--- src/rtl/timer_pkg.sv ---
// Shared definitions for the BCD down-timer: digit width, digit type and
// the per-digit modulus rule used by both the digit cells and load checking.
package timer_pkg;

  localparam int BCD_W = 4;

  typedef logic [BCD_W-1:0] bcd_t;

  // Digit 1 is the seconds-tens digit in minutes:seconds mode and rolls at 6.
  function automatic bcd_t digit_mod(input int i, input logic mmss);
    if (mmss && (i == 32'sd1)) begin
      return 4'd6;
    end else begin
      return 4'd10;
    end
  endfunction

endpackage

--- src/rtl/bcd_digit_cell.sv ---
// One decimal digit stage of the down-timer: loads a preset, steps down by one
// when its lower digits have all reached zero, and reports a borrow upward.
module bcd_digit_cell
  import timer_pkg::*;
#(
  parameter bcd_t MOD = 4'd10
) (
  input  logic clk,
  input  logic clr,
  input  logic load,
  input  bcd_t load_val,
  input  logic dec,
  input  logic borrow_in,
  output bcd_t q,
  output logic is_zero,
  output logic borrow_out
);

  logic step_s;
  bcd_t q_r;

  assign step_s     = dec & borrow_in;
  assign is_zero    = (q_r == 4'd0);
  assign borrow_out = step_s & is_zero;
  assign q          = q_r;

  // Digit register; an out-of-range value is cleared on its next step.
  always_ff @(posedge clk) begin
    if (clr) begin
      q_r <= 4'd0;
    end else if (load) begin
      q_r <= load_val;
    end else if (step_s) begin
      if (q_r == 4'd0) begin
        q_r <= MOD - 4'd1;
      end else if (q_r >= MOD) begin
        q_r <= 4'd0;
      end else begin
        q_r <= q_r - 4'd1;
      end
    end else begin
      q_r <= q_r;
    end
  end

endmodule

--- src/rtl/bcd_down_timer.sv ---
// Multi-digit BCD down-counter with optional mm:ss digit rollover, preset load
// validation, terminal-count pulse and zero flag for the oven control FSM.
module bcd_down_timer
  import timer_pkg::*;
#(
  parameter int NUM_DIGITS   = 4,
  parameter int MMSS_MODE    = 1,
  parameter int STOP_AT_ZERO = 1
) (
  input  logic                        clk,
  input  logic                        clr,
  input  logic [BCD_W*NUM_DIGITS-1:0] data,
  input  logic                        loadn,
  input  logic                        en,
  output logic [BCD_W*NUM_DIGITS-1:0] count,
  output logic                        tc,
  output logic                        zero,
  output logic                        load_err
);

  localparam logic MMSS_EFF = (MMSS_MODE != 0) && (NUM_DIGITS >= 2);
  localparam logic HOLD_ZERO = (STOP_AT_ZERO != 0);

  logic [NUM_DIGITS-1:0] zero_vec_s;
  logic [NUM_DIGITS-1:0] borrow_s;
  logic [NUM_DIGITS-1:0] bin_s;
  logic                  load_ok_s;
  logic                  load_s;
  logic                  do_dec_s;
  logic                  upper_zero_s;
  logic                  tc_next_s;
  logic                  tc_r;
  logic                  load_err_r;
  bcd_t                  lsd_s;

  assign zero     = &zero_vec_s;
  assign load_s   = !loadn && load_ok_s;
  assign do_dec_s = loadn && en && !(HOLD_ZERO && zero);
  assign lsd_s    = count[BCD_W-1:0];
  assign tc       = tc_r;
  assign load_err = load_err_r;

  genvar i;
  generate
    for (i = 0; i < NUM_DIGITS; i++) begin : g_digit
      if (i == 0) begin : g_lsd
        assign bin_s[i] = 1'b1;
      end else begin : g_upper
        assign bin_s[i] = borrow_s[i-1];
      end

      bcd_digit_cell #(
        .MOD(digit_mod(i, MMSS_EFF))
      ) u_cell (
        .clk       (clk),
        .clr       (clr),
        .load      (load_s),
        .load_val  (data[i*BCD_W +: BCD_W]),
        .dec       (do_dec_s),
        .borrow_in (bin_s[i]),
        .q         (count[i*BCD_W +: BCD_W]),
        .is_zero   (zero_vec_s[i]),
        .borrow_out(borrow_s[i])
      );
    end
  endgenerate

  // Preset is accepted only if every digit is below its own modulus.
  always_comb begin
    load_ok_s = 1'b1;
    for (int d = 0; d < NUM_DIGITS; d++) begin
      if (data[d*BCD_W +: BCD_W] >= digit_mod(d, MMSS_EFF)) begin
        load_ok_s = 1'b0;
      end else begin
        load_ok_s = load_ok_s;
      end
    end
  end

  // Decrement lands on all-zero when only the least significant digit is 1
  // (or out of range); a borrow out of the top digit means a wrap instead.
  always_comb begin
    upper_zero_s = 1'b1;
    for (int d = 1; d < NUM_DIGITS; d++) begin
      upper_zero_s = upper_zero_s & zero_vec_s[d];
    end
    tc_next_s = do_dec_s && upper_zero_s && !borrow_s[NUM_DIGITS-1] &&
                ((lsd_s == 4'd1) || (lsd_s >= 4'd10));
  end

  // One-cycle event pulses for terminal count and rejected load.
  always_ff @(posedge clk) begin
    if (clr) begin
      tc_r       <= 1'b0;
      load_err_r <= 1'b0;
    end else begin
      tc_r       <= tc_next_s;
      load_err_r <= !loadn && !load_ok_s;
    end
  end

endmodule

--- config.mk ---
export PLATFORM = asap7
export DESIGN_NAME = bcd_down_timer
export DESIGN_NICKNAME = d
export VERILOG_FILES = /design/src/rtl/timer_pkg.sv /design/src/rtl/bcd_digit_cell.sv /design/src/rtl/bcd_down_timer.sv
export SDC_FILE = /design/constraint.sdc
export NUM_CORES = 1
export LEC_CHECK = 0
export BUFFER_PORTS_ARGS = -buffer_cell BUFx2_ASAP7_75t_R
export CAP_MARGIN = 10
export CORE_MARGIN = 2
export CORE_UTILIZATION = 51
export CORNER = TC
export CTS_BUF_LIST = BUFx4_ASAP7_75t_R BUFx8_ASAP7_75t_R
export DETAILED_ROUTE_END_ITERATION = 16
export HOLD_SLACK_MARGIN = 12.0
export PLACE_DENSITY = 0.75
export SLEW_MARGIN = 25
export SYNTH_ARGS = -nofsm -noshare
export SYNTH_HDL_FRONTEND = slang
export SYNTH_SLANG_ARGS = --single-unit
--- constraint.sdc ---
# times in ps, capacitances in fF
create_clock -name clk -period 320 [get_ports clk]
set_input_delay 32 -clock clk [delete_from_list [all_inputs] [get_ports clk]]
set_output_delay 32 -clock clk [all_outputs]
set_load 2 [all_outputs]
======== Word level (Yosys, flattened, before mapping) ========
Index checks and enable logic that the tools add are counted.
word-level totals
  register bits ........................... 18
  output and inout port bits .............. 19
  logic and storage cells ................. 69
operators by class
  add/subtract/negate cells ............... 4
  order comparisons ....................... 8
  equality and inequality tests ........... 1
  muxes and demuxes ....................... 20
  bitwise gates (word level) .............. 9
  reductions and logical operators ........ 21
operators by type and width
  operator                                              count
  two-way mux 4 bit                                     16
  >= comparator 4 bit (second input constant)           6
  zero test 4 bit                                       4
  subtractor 4 x 1 -> 4 bit (second input constant)     4
  AND 1 bit                                             9
  >= comparator 4 x 3 -> 1 bit (second input constant)  2
  nonzero test 2 bit                                    4
  logical AND 1 bit                                     7
  == test 4 x 1 -> 1 bit (second input constant)        1
  zero test 1 bit                                       4
  two-way mux 1 bit                                     4
  AND reduction 4 bit                                   1
  logical OR 1 bit                                      1

======== Logic depth before layout (Yosys ltp) ========
Gate-level depths: netlist (run 1).
  word-level depth ........................ 14
  gate-level depth with buffers ........... 8

======== Hierarchy ========
From an unflattened synthesis (run 1), not the netlist that was laid out.
unflattened totals
  cell total of the unflattened synthesis .. 176
  area total of the unflattened synthesis .. 19.785 µm²
by module, submodules not included
  module                                   times used  cells an instance  area each (µm²)  sequential area each (µm²)
  bcd_digit_cell at g_digit[0].u_cell ...  3           38                 4.345            1.166
  bcd_digit_cell at g_digit[1].u_cell      1           37                 4.316            1.166
  bcd_down_timer                           1           25                 2.435            0.583

======== Worst setup path after synthesis (run 1) ========
Ideal clock, no wire load.
  path type ............................... register to register
  start point ............................. reg g_digit[2].u_cell.q_r[0]
  end point ............................... reg g_digit[1].u_cell.q_r[1]
  data arrival time ....................... 252.4 ps
  required time ........................... 299.7 ps
  setup slack ............................. 47.3 ps
  stages on the path, launching flop included .. 8
  buffers on the path ..................... 2
  cell sequence ........................... DFFHQNx1 > AND4x1 > BUFx6f > AND4x1 > BUFx6f > OR2x2 > AND4x1 > AO221x2
on the way
  word-level cells in the longest chain between the ends .. 7
RTL lines
  item                                   RTL line              text
  start: declaration                     bcd_digit_cell.sv:20  bcd_t q_r;
  start signal: assignment               bcd_digit_cell.sv:32  q_r <= load_val;
  start signal: assignment               bcd_digit_cell.sv:35  q_r <= MOD - 4'd1;
  start signal: assignment               bcd_digit_cell.sv:39  q_r <= q_r - 4'd1;
  zero test 4 bit *                      bcd_digit_cell.sv:23  assign is_zero = (q_r == 4'd0);
  AND reduction 4 bit *                  bcd_down_timer.sv:36  assign zero = &zero_vec_s;
  named net zero                         bcd_down_timer.sv:17  output logic zero,
  zero test 1 bit *                      bcd_down_timer.sv:38  assign do_dec_s = loadn && en && !(HOLD_ZERO && zero);
  logical AND 1 bit *                    bcd_down_timer.sv:38
  AND 1 bit                              bcd_digit_cell.sv:24  assign borrow_out = step_s & is_zero;
  AND 1 bit *                            bcd_digit_cell.sv:22  assign step_s = dec & borrow_in;
  nonzero test 2 bit (no source line) *  -
  end signal: assignment                 bcd_digit_cell.sv:32
  end signal: assignment                 bcd_digit_cell.sv:35
  end signal: assignment                 bcd_digit_cell.sv:39
  end: declaration                       bcd_digit_cell.sv:20
The timed path passes the listed nets; every way through them passes the cells marked *.
A chain may end at the register's enable or synchronous reset.

======== Worst setup path after layout (run 1) ========
  start point ............................. reg g_digit[3].u_cell.q_r[1]
  end point ............................... out zero
on the way
  word-level cells in the longest chain between the ends .. 2
RTL lines
  item                      RTL line
  start: declaration        bcd_digit_cell.sv:20
  start signal: assignment  bcd_digit_cell.sv:32
  start signal: assignment  bcd_digit_cell.sv:35
  start signal: assignment  bcd_digit_cell.sv:39
  zero test 4 bit           bcd_digit_cell.sv:23
  AND reduction 4 bit       bcd_down_timer.sv:36
  end: declaration          bcd_down_timer.sv:17
Every way passes these cells.

==> results of run 1 <==
==> cell type report <==
class,count,area [um2]
Clock buffer,4,0.408
Sequential cell,17,4.96
Timing Repair Buffer,51,3.89
Inverter,22,0.962
Fill cell,216,12.4
Multi-Input combinational cell,122,12.6
Tie cell,1,0.0437
Tap cell,44,1.28
==> worst max-delay path, delay by kind of cell, from the launching register on <==
kind          cells  cell delay (ps)
buf+inv           1               35
flops             1               72
simple gates      2              105
==> placed cells by master, fill, tap and decap left out, types with 2 or more instances in the layout <==
cell and n:
OR3x1 5, AO21x1 18, AND5x1 3, OR4x2 2, AND4x2 3, DFFHQNx1 17, OAI21x1 6, INVx1 22
AND3x1 12, OA211x2 11, BUFx2 39, AOI21x1 2, BUFx3 12, AND4x1 8, BUFx4 4, AND2x2 11
OA21x2 12, XNOR2x2 4, NAND2x1 8, OR2x2 2, AO221x2 2, NOR2x1 5
==> state kept, by name, summed over array words and instances, names as in the netlist <==
register / cells
tc: 1
g_digit.u_cell.q: 15
load_err: 1
==> routing by layer <==
metal,global-route usage [%],wire [um],up-vias
M1,-,-,700
M2,12.5,180,886
M3,10.0,198,127
M4,2.45,60,21
M5,1.67,20,0
M6,0,0,0
M7,0,0,-
==> where the power goes <==
part	internal, mW	leakage, nW	switching (mW)
logic	0.0663	20.0	0.0658
registers	0.0748	3.78	0.00642
clock network	0.0225	0.477	0.0200
==> worst max-delay path by stage <==
stage	from	end	slack (ps)	cells past startpoint
3_3_place_gp	g_digit[1].u_cell.q[2]	g_digit[3].u_cell.q[2]	39	5
2_1_floorplan	g_digit[2].u_cell.q[0]	g_digit[1].u_cell.q[1]	47	7
5_1_grt	g_digit[3].u_cell.q[1]	zero	16	3
3_5_place_dp	g_digit[1].u_cell.q[2]	g_digit[3].u_cell.q[2]	38	5
4_1_cts	g_digit[3].u_cell.q[1]	zero	24	3
6_report	g_digit[3].u_cell.q[1]	zero	24	3
==> through the flow <==
step | std cells | hold WS [ps] | area (um2) | util, %
final | 261 | 12.4 | 24.2 | 66.1
after global routing | 261 | 12.3 | 24.2 | 66.1
after CTS | 261 | 12.3 | 24.2 | 66.1
after detailed placement | 255 | 65.5 | 23.6 | 64.6
after global placement | 255 | 64.7 | 23.6 | 64.6
after floorplan | 175 | 39.9 | 19.9 | -
==> what timing repair did <==
item                                   in CTS  in global routing
gates resized for setup                     0                  0
endpoints found under the hold margin       2                  0
hold buffers                                2                  0
==> kinds of logic after synthesis <==
group | after synthesis
and+or+nand+nor | 64
AOI/OAI and AO/OA | 53
DFF | 17
buffers and inverters | 35
other | 1
xor gates and xnor gates | 5
==> reports/summary.md, run 1 <==
The final hold violation count came out at 0. The tools report the count of unresolved DRC violations after routing as 0. In this run the clock root is driven by a BUFx4. Count of cell types in the netlist: 31. The worst setup path is captured at an output port. Of the total synthesized cell area, the portion taken by full adders, half adders and majority gates is 0%.

Sorting the synthesized cells by area gives the leading types as DFFHQNx1, AO21x1, OA211x2, OA21x2, AND3x1. For the finished layout, the period the worst path requires is 296 ps. The site row count was 22; the post-synthesis xor/xnor area fraction was 4.02%. Counting flops and latches in the post-synthesis netlist gives 17. Across the VDD grid, the largest voltage drop is 2.95 mV. The worst hold path terminates at g_digit[0].u_cell.q[2].

After Yosys synthesis, and, or, nand and nor cells account for 31.1% of the synthesized area. STA classifies the critical path startpoint as a flop. Counting instances, the worst hold path has a depth of 2.

In the post-synthesis netlist, the cell with the most instances is INVx1. During placement, the flow inserted port buffers numbering 37. In this design, the stage delay of the slowest critical-path cell is 72 ps. The number of vias per cell after detailed routing was 6.64; the max-slew violation count was 0. The startpoint identified for the worst hold timing path is data[2]. After layout, the worst path uses 92.6% of the clock period. Buffers inserted during clock tree synthesis total 3. TritonCTS built the clock tree. The cell area that synthesis handed to floorplanning was 19.9 um2.

Setup repair after global routing left no endpoint under its margin. The dominant combinational cell family by area after synthesis is simple AND/OR/NAND/NOR gates. Entering global routing, the biggest net connects 23 pins. The HPWL after detailed placement was 369 um; the average size of a mapped cell was 0.114 um2. The logs give 2.41 ps for the clock skew and 0.518 for the final weighted congestion in routability-driven placement. Measured against its own limit, the worst slew margin works out to 58.3%. In this run the deepest clock path goes through 2 buffers.

Average routed wire per standard cell: 1.76 um. Dividing total power by cell area gives a power density of 10,600 nW/um2. Count of yosys warnings during synthesis: 1. For this run, the detailed router's first-pass iteration total came to 2. The logs give 105 um2 for the area of the die and 288 ps for the worst path required time.

Across every metal layer, demand over resource in global routing totals 5.47%. Clock-pin slew was measured on the worst setup and hold paths at 20 ps. For the clock insertion delay at the later pin of the skew report, the log shows 51 ps.

The die width came out at 10.3 um. The logs give 17 for the number of clock sinks and 0 for the buffers inserted during post-CTS setup optimization. For the post-synthesis cell count, the log shows 175. For the final routed database, the setup TNS stands at 0 ps. Start of the worst register-to-register path: g_digit[1].u_cell.q[2].

Max-cap violations in this run came to 0. The flow ran to the end, and the final reports show no timing, DRC or antenna violations. Setup violations remaining at the end of the flow were counted as 0. The number of DRC violations after detailed-routing iteration 0 is 16. The slowest cell on the critical path was DFFHQNx1.

39 I/O pins were placed. Once detail routing completed, the nets flagged for antenna violations numbered 0. Setup slack after placement: 38.1 ps.

After floorplanning, the core was sized to cover 36.6 um2. Area added between synthesis and finish: 21.2%. The number of global-route vias before repair was 1,619; the antenna diode instance count was 0. Setup slack on the worst reg-to-reg path comes out at 38 ps. Critical setup path kind: reg2out. Counting flops with an async set or reset pin after synthesis yields a share of 0%.

Synthesis produced a netlist with a net count of 195. Of all cell types, the one taking the most synthesized area is DFFHQNx1. The logs give 238 for the final net count and 264 ps for the arrival time at the worst endpoint. At the pin with the least slew margin, the transition time is 133 ps. Summing over every cut layer, the via total after detailed routing is 1,734. For this run the aggregate overflow at the end of global routing stands at 0. Worst min-delay path category: in2reg.

The first-pass GRT wire length is 747 um, and the achievable clock frequency is 3.38 GHz. The tools report the static power due to leakage as 24.2 nW. The signal on the critical path passes through AND4x2, AND4x1, BUFx2. The tools report the starting utilization of the core area as 54.5%. Sorting the synthesized cells by how often they occur yields INVx1, AO21x1, DFFHQNx1. The logs give 1 for the maximum level of the CTS H-tree and 24.9% for the share of synthesized area occupied by flip-flops and latches. The endpoint identified for the worst register-to-register timing path is g_digit[3].u_cell.q[2].

For the final setup slack of the worst path, the log shows 23.8 ps. The number of cells on the worst reg-to-reg path was 5; the detailed-route wire length was 459 um. The vertical die dimension works out to 10.3 um. Predominant post-synthesis flop cell: DFFHQNx1.

The post-synthesis compound-gate area fraction was 28.1%; the fraction of layout instances using a drive strength above 1 was 49.3%. In this run the biggest area consumer among cell types represents 24.9% of the synthesized area. The peak fanout along the critical path was 7; the final total power was 0.256 mW.
(Power assumes the default switching activity.)
==> run 2: changes to the inputs <==
Settings changed: CORE_UTILIZATION 51 to 50, PLACE_DENSITY 0.75 to 0.73.
==> reports/summary.md, run 2 (synthesis gave the netlist of run 1 again) <==
For the worst path required time, the log shows 288 ps. The logs give 2 for the number of detailed-routing iterations run before antenna repair and 36.9 um2 for the total core area. The maximum level of the CTS H-tree came out at 1.

Global routing used 5.25% of the available tracks. The final weighted congestion in routability-driven placement is 0.524, and the fraction of layout instances using a drive strength above 1 is 49.5%. In this run the remaining antenna-violating nets after routing total 0. Final net count: 239. The HPWL after detailed placement is 381 um.

Setup repair after global routing left no endpoint under its margin. The path class of the tightest hold or removal check is in2reg. The analysis attributes to cell leakage a power of 24.4 nW. Data on the critical path arrives at its endpoint at 265 ps. Once placement completed, the tool counted placed cells totaling 256. In this run, the number of DRC markers left after iteration 0 of detailed routing was 55. The library cell used most frequently in the layout, excluding fill and tap cells, is BUFx2. Excluding fillers, the count of instances in the completed layout stands at 262.

The site row count came out at 22. The max-slew violation count was 0; the count of unresolved DRC violations after routing was 0. The worst setup path is launched from a flop. The count of boundary I/O pins was 39. For this run, the top clock speed supported by timing is 3.36 GHz.

In the layout the commonest cells are BUFx2, INVx1, AO21x1. Entering global routing, the biggest net connects 23 pins. The detailed router used layers up to and including M5. Input and output buffers added on the ports amount to 37.

The logs give 1,637 for the number of global-route vias before repair and 755 um for the first-pass GRT wire length. The via total after detailed routing is 1,756, and the number of vias per cell after detailed routing is 6.70. Once the clock tree was built, the resizer swapped 0 gates to a different size. Measured slew at the worst slew-check pin: 140 ps. The floorplan step defined a die boundary enclosing 106 um2.

Along the worst path, the maximum fanout reaches 7. Setup violations remaining at the end of the flow were counted as 0. The vertical die dimension was 10.3 um.

After detailed routing, the average wire length per cell comes to 1.78 um. Final critical-path share of the clock period: 93.0%. CTS placed an instance of BUFx4 at the clock tree root. The number of flip-flops in the largest register is 15, and the placed cell area is 23.7 um2. The detailed-route wire length came out at 467 um. The filler cells instantiated in the layout total 237.

For the final routed database, the setup TNS stands at 0 ps. Max-cap check violation count: 0. Critical path capture point type: an output port. Die width: 10.3 um. The detailed-routing wirelength on M2 is 177 um. Wire segments on M3 add up to 220 um in the final route. The critical path is of the reg2out type.

The peak supply drop is 3.27 mV, and the antenna diode instance count is 0. The run finished with clean final reports. The clock skew is 2.35 ps. The post-layout minimum cycle time is 297 ps. Power spread over the standard cell area amounts to 10,600 nW/um2. The clock tree buffer depth was 2; the post-CTS clock slew at the launch and capture registers of the worst setup and hold paths was 20 ps. Relative to the synthesized area, the layout overhead comes to 21.6%. The final hold violation count was 0; the total congestion overflow was 0. For the worst-case headroom to the max-slew limit, the log shows 56.2%. TritonCTS built the clock tree. Detailed routing placed a total of 47 um of wire on M4. The tools report the clock insertion delay at the later pin of the skew report as 51 ps.

Clock tree synthesis inserted a total of 3 buffers. The number of clock sinks is 17, and the starting utilization of the core area is 54.1%. The final instance area is 24.3 um2.
run 2: power by group:
group          leakage [nW]  switching, mW  internal (mW)  total, mW
registers              3.78        0.00531         0.0748     0.0801
clock network         0.477         0.0199         0.0225     0.0424
logic                  20.2         0.0674         0.0671      0.135
run 2: through the flow:
stage | hold slack [ps] | util, % | setup WS (ps) | total power [mW]
2_1_floorplan | 39.9 | - | 47.3 | 0.197
3_3_place_gp | 64.0 | 64.3 | 42.6 | 0.216
3_5_place_dp | 64.8 | 64.3 | 39.5 | 0.217
4_1_cts | 12.4 | 65.8 | 22.6 | 0.258
5_1_grt | 12.4 | 65.8 | 15.6 | 0.266
6_report | 12.9 | 65.8 | 22.5 | 0.257
run 2: metal layers:
| layer | up-vias | global-route usage (%) |
|---|---|---|
| M2 | 900 | 11.7 |
| M5 | 0 | 1.79 |
| M1 | 702 | - |
| M3 | 129 | 10.0 |
| M7 | - | 0 |
| M4 | 25 | 1.82 |
| M6 | 0 | 0 |
run 2: final cells by class:
| type | count | area (um2) | area share [%] |
|---|---|---|---|
| multi-input cells | 122 | 12.6 | 52.0 |
| repair buffers | 52 | 3.98 | 16.4 |
| inverters | 22 | 0.962 | 3.97 |
| tie cells | 1 | 0.0437 | 0.180 |
| well taps | 44 | 1.28 | 5.29 |
| flip-flops and latches | 17 | 4.96 | 20.4 |
| clock buffers | 4 | 0.408 | 1.68 |
run 2: final timing paths:
kind / start / to / slack [ps] / cells after the start
worst max-delay path: g_digit[3].u_cell.q[1] / zero / 23 / 3
worst max register to register: g_digit[3].u_cell.q[1] / g_digit[1].u_cell.q[1] / 40 / 5
worst min register to register: g_digit[1].u_cell.q[0] / tc / 85 / 2
worst min-delay path: data[2] / g_digit[0].u_cell.q[2] / 13 / 2
run 2: worst max-delay path, stage by stage (launching register included):
cell and delay, ps:
DFFHQNx1 72, AND4x2 48, AND4x1 59, BUFx2 35
run 2: what timing repair did:
action | in CTS | in global routing
hold buffers | 2 | 0
setup buffers | 0 | 0
hold endpoints to repair | 2 | 0
==> run 3: changes to the inputs <==
Settings changed: ABC_AREA set to 1, CORE_UTILIZATION 50 to 25, PLACE_DENSITY 0.73 to 0.42.
==> reports/summary.md, run 3 <==
At the end of routability-driven placement, the weighted congestion stood at 0.538. The logs give 21.0 ps for the setup slack after placement and 22.3 nW for the static power due to leakage. Setup total negative slack on the finished layout was measured at 0 ps.

The average routed wire per standard cell works out to 1.71 um. The tools report the count of cell types in the netlist as 23. For the count of unresolved DRC violations after routing, the log shows 0. The sort of element at the start of the critical path is a flop. For the worst flop-to-flop path, the logic depth is 8. The tree is rooted in a BUFx4. For the clock tree buffer depth, the log shows 2. The worst reg-to-reg setup slack is 24 ps, and the average size of a mapped cell is 0.111 um2. HPWL after detailed placement: 451 um. The total global routing track utilization is 3.63%.

The worst setup path is captured at a flop. After technology mapping, the gate count stands at 195. VDD sags by at most 2.69 mV.

The worst path required time was 360 ps. The die covers 177 um2. Once the clock tree was built, the setup fixing pass inserted 0 buffers. The max-slew violation count was 0.

Dividing total power by cell area gives a power density of 15,500 nW/um2. In this run the remaining antenna-violating nets after routing total 0. The initial utilization of the core area, before any placement, comes to 26.2%. The run gives 23.0% as the share of synthesized area occupied by flip-flops and latches. The worst hold slack was 17.4 ps; the share of synthesized flip-flops with an asynchronous set or reset was 0%. In this run the tool buffered the top-level ports with 37 buffer cells. The number of DRC violations after detailed-routing iteration 0 was 5; the synthesized flop and latch total was 17. The peak fanout along the critical path was 8; the post-placement cell count was 297.

For the final instance count without filler cells, the log shows 304. The worst-case headroom to the max-slew limit came out at 60.1%. The detailed-routing wirelength on M2 was 226 um. The logs give 17 for the number of clock sinks and 215 for the net count of the mapped netlist.

Setup violations remaining at the end of the flow were counted as 0. Of all cell types, the one taking the most synthesized area is DFFHQNx1. The most frequent standard cell in the layout excluding fill and tap cells is BUFx2. For the final net count, the log shows 259.

Max-cap violations in this run came to 0. The final setup slack of the worst path is 24.0 ps. Entering global routing, the biggest net connects 15 pins. In the layout the commonest cells are BUFx2, INVx1, OAI21x1. Setup repair after global routing left no endpoint under its margin. The number of flip-flops in the largest register was 15; the number of detailed-routing iterations run before antenna repair was 3. The wire length on M3 is 231 um. The number of global-route vias before repair is 1,627, and the die width is 13.3 um.

For this block, the routed nets add up to 521 um of wire. The first global-routing pass estimated 832 um of wire. Dividing the final minimum period by the clock period gives 92.5%. Buffers inserted during clock tree synthesis total 3. The path class of the tightest hold or removal check is in2reg. The post-layout minimum cycle time was 296 ps; the number of vias per cell after detailed routing was 5.37. Among all cell types in the netlist, the one instantiated most often is INVx1.

For the final database, setup skew stands at 2.21 ps. The critical setup path kind was reg2reg. The routed wire length on M4 came out at 42 um.

Data on the critical path arrives at its endpoint at 336 ps. Measured slew at the worst slew-check pin: 128 ps. Detailed routing inserted a total of 1,633 vias. The final hold violation count is 0, and the count of yosys warnings during synthesis is 1. Summing all flip-flop and latch instances after layout gives 4.96 um2. Buffers inserted to repair hold after CTS numbered 3. Site row count: 33. The total core area came out at 82.3 um2. For this run, the top clock speed supported by timing is 3.38 GHz.

The proportion of netlist area held by the largest area contributor was 23.0%. The count of boundary I/O pins was 39; the total congestion overflow was 0. The run gives 14.7 um2 as the multi-input logic area. The flow ran to the end, and the final reports show no timing, DRC or antenna violations. Relative to the synthesized area, the layout overhead comes to 24.3%. The post-CTS clock slew at the launch and capture registers of the worst setup and hold paths was 22 ps.

Fraction of layout instances using a drive strength above 1: 36.1%. The tools report the clock insertion delay at the later pin of the skew report as 51 ps. The predominant post-synthesis flop cell is DFFHQNx1.

The run gives 0 as the number of gates given a new drive strength after cts. For the antenna diode instance count, the log shows 0. Ranked by instance count, the synthesized netlist is headed by INVx1, OAI21x1, NAND2x1. The die is 13.3 um tall.

The worst hold path passes through 3 cells. After synthesis, the cell types taking the most area are DFFHQNx1, OAI21x1, NAND2x1, INVx1, NOR2x2. The layout filler cell count was 446; the maximum level of the CTS H-tree was 1. TritonCTS built the clock tree.

The synthesized netlist occupies a cell area of 21.6 um2.
run 3: cell count changes in the layout (fill, tap and decap cells not counted), moves of 4 or more:
cell / previous run / this run
AND3x1: 12 / 6
NAND2x2: 0 / 7
OAI21x1: 6 / 26
AND4x1: 8 / 1
AOI21x1: 2 / 9
NOR2x2: 1 / 9
NOR2x1: 5 / 14
XNOR2x2: 4 / 0
NAND2x1: 8 / 25
OA21x2: 12 / 5
INVx1: 22 / 32
BUFx3: 13 / 4
AO21x1: 18 / 9
OA211x2: 11 / 0
run 3: metal layers:
layer | vias up | part of all wire [%] | track usage [%]
M1 | 702 | - | -
M6 | 0 | 0 | 0
M2 | 852 | 43 | 8.22
M5 | 0 | 3.8 | 1.11
M3 | 59 | 44 | 6.70
M4 | 20 | 8.1 | 1.68
M7 | - | 0 | 0
run 3: worst paths after layout:
check / startpoint / endpoint
hold / removal: clr / g_digit[2].u_cell.q[2]
setup reg to reg: g_digit[0].u_cell.q[2] / g_digit[3].u_cell.q[1]
hold reg to reg: g_digit[0].u_cell.q[2] / g_digit[0].u_cell.q[2]
setup / recovery: g_digit[0].u_cell.q[2] / g_digit[3].u_cell.q[1]
run 3: cell type report:
cell class	instances	share of cell area, %
multi-input combinational	138	54.8
sequential	17	18.5
timing repair buffer	44	12.2
tap	66	7.18
inverter	34	5.66
clock buffer	4	1.52
tie	1	0.163
run 3: per-stage QoR:
step                util, %  power [mW]  instance area (um2)
floorplan                 -       0.327                 21.6
global placement       31.8       0.378                 26.2
detailed placement     31.8       0.377                 26.2
CTS                    32.6       0.421                 26.8
global route           32.6       0.437                 26.8
finish                 32.6       0.416                 26.8
run 3: where the power goes:
group	leakage, nW	switching [mW]	internal, mW	total, mW
clock	0.477	0.0218	0.0225	0.0443
sequential	3.79	0.0179	0.0871	0.105
combinational	18.1	0.156	0.111	0.267
run 3: worst max-delay path: stages, from the launching register on:
cell and delay (ps):
DFFHQNx1 68, NAND2x1 30, NOR2x1 28, NAND2x2 21, OAI21x1 15, OAI21x1 44, NAND2x2 33, AND2x2 33
NOR2x2 10
run 3: cells by family after synthesis:
logic type | Yosys count | share of synthesized area [%]
buf+inv | 39 | 8.72
flops | 17 | 23.0
other cells | 1 | 0.203
xor+xnor | 2 | 1.49
simple gates | 85 | 40.3
compound gates | 51 | 26.3
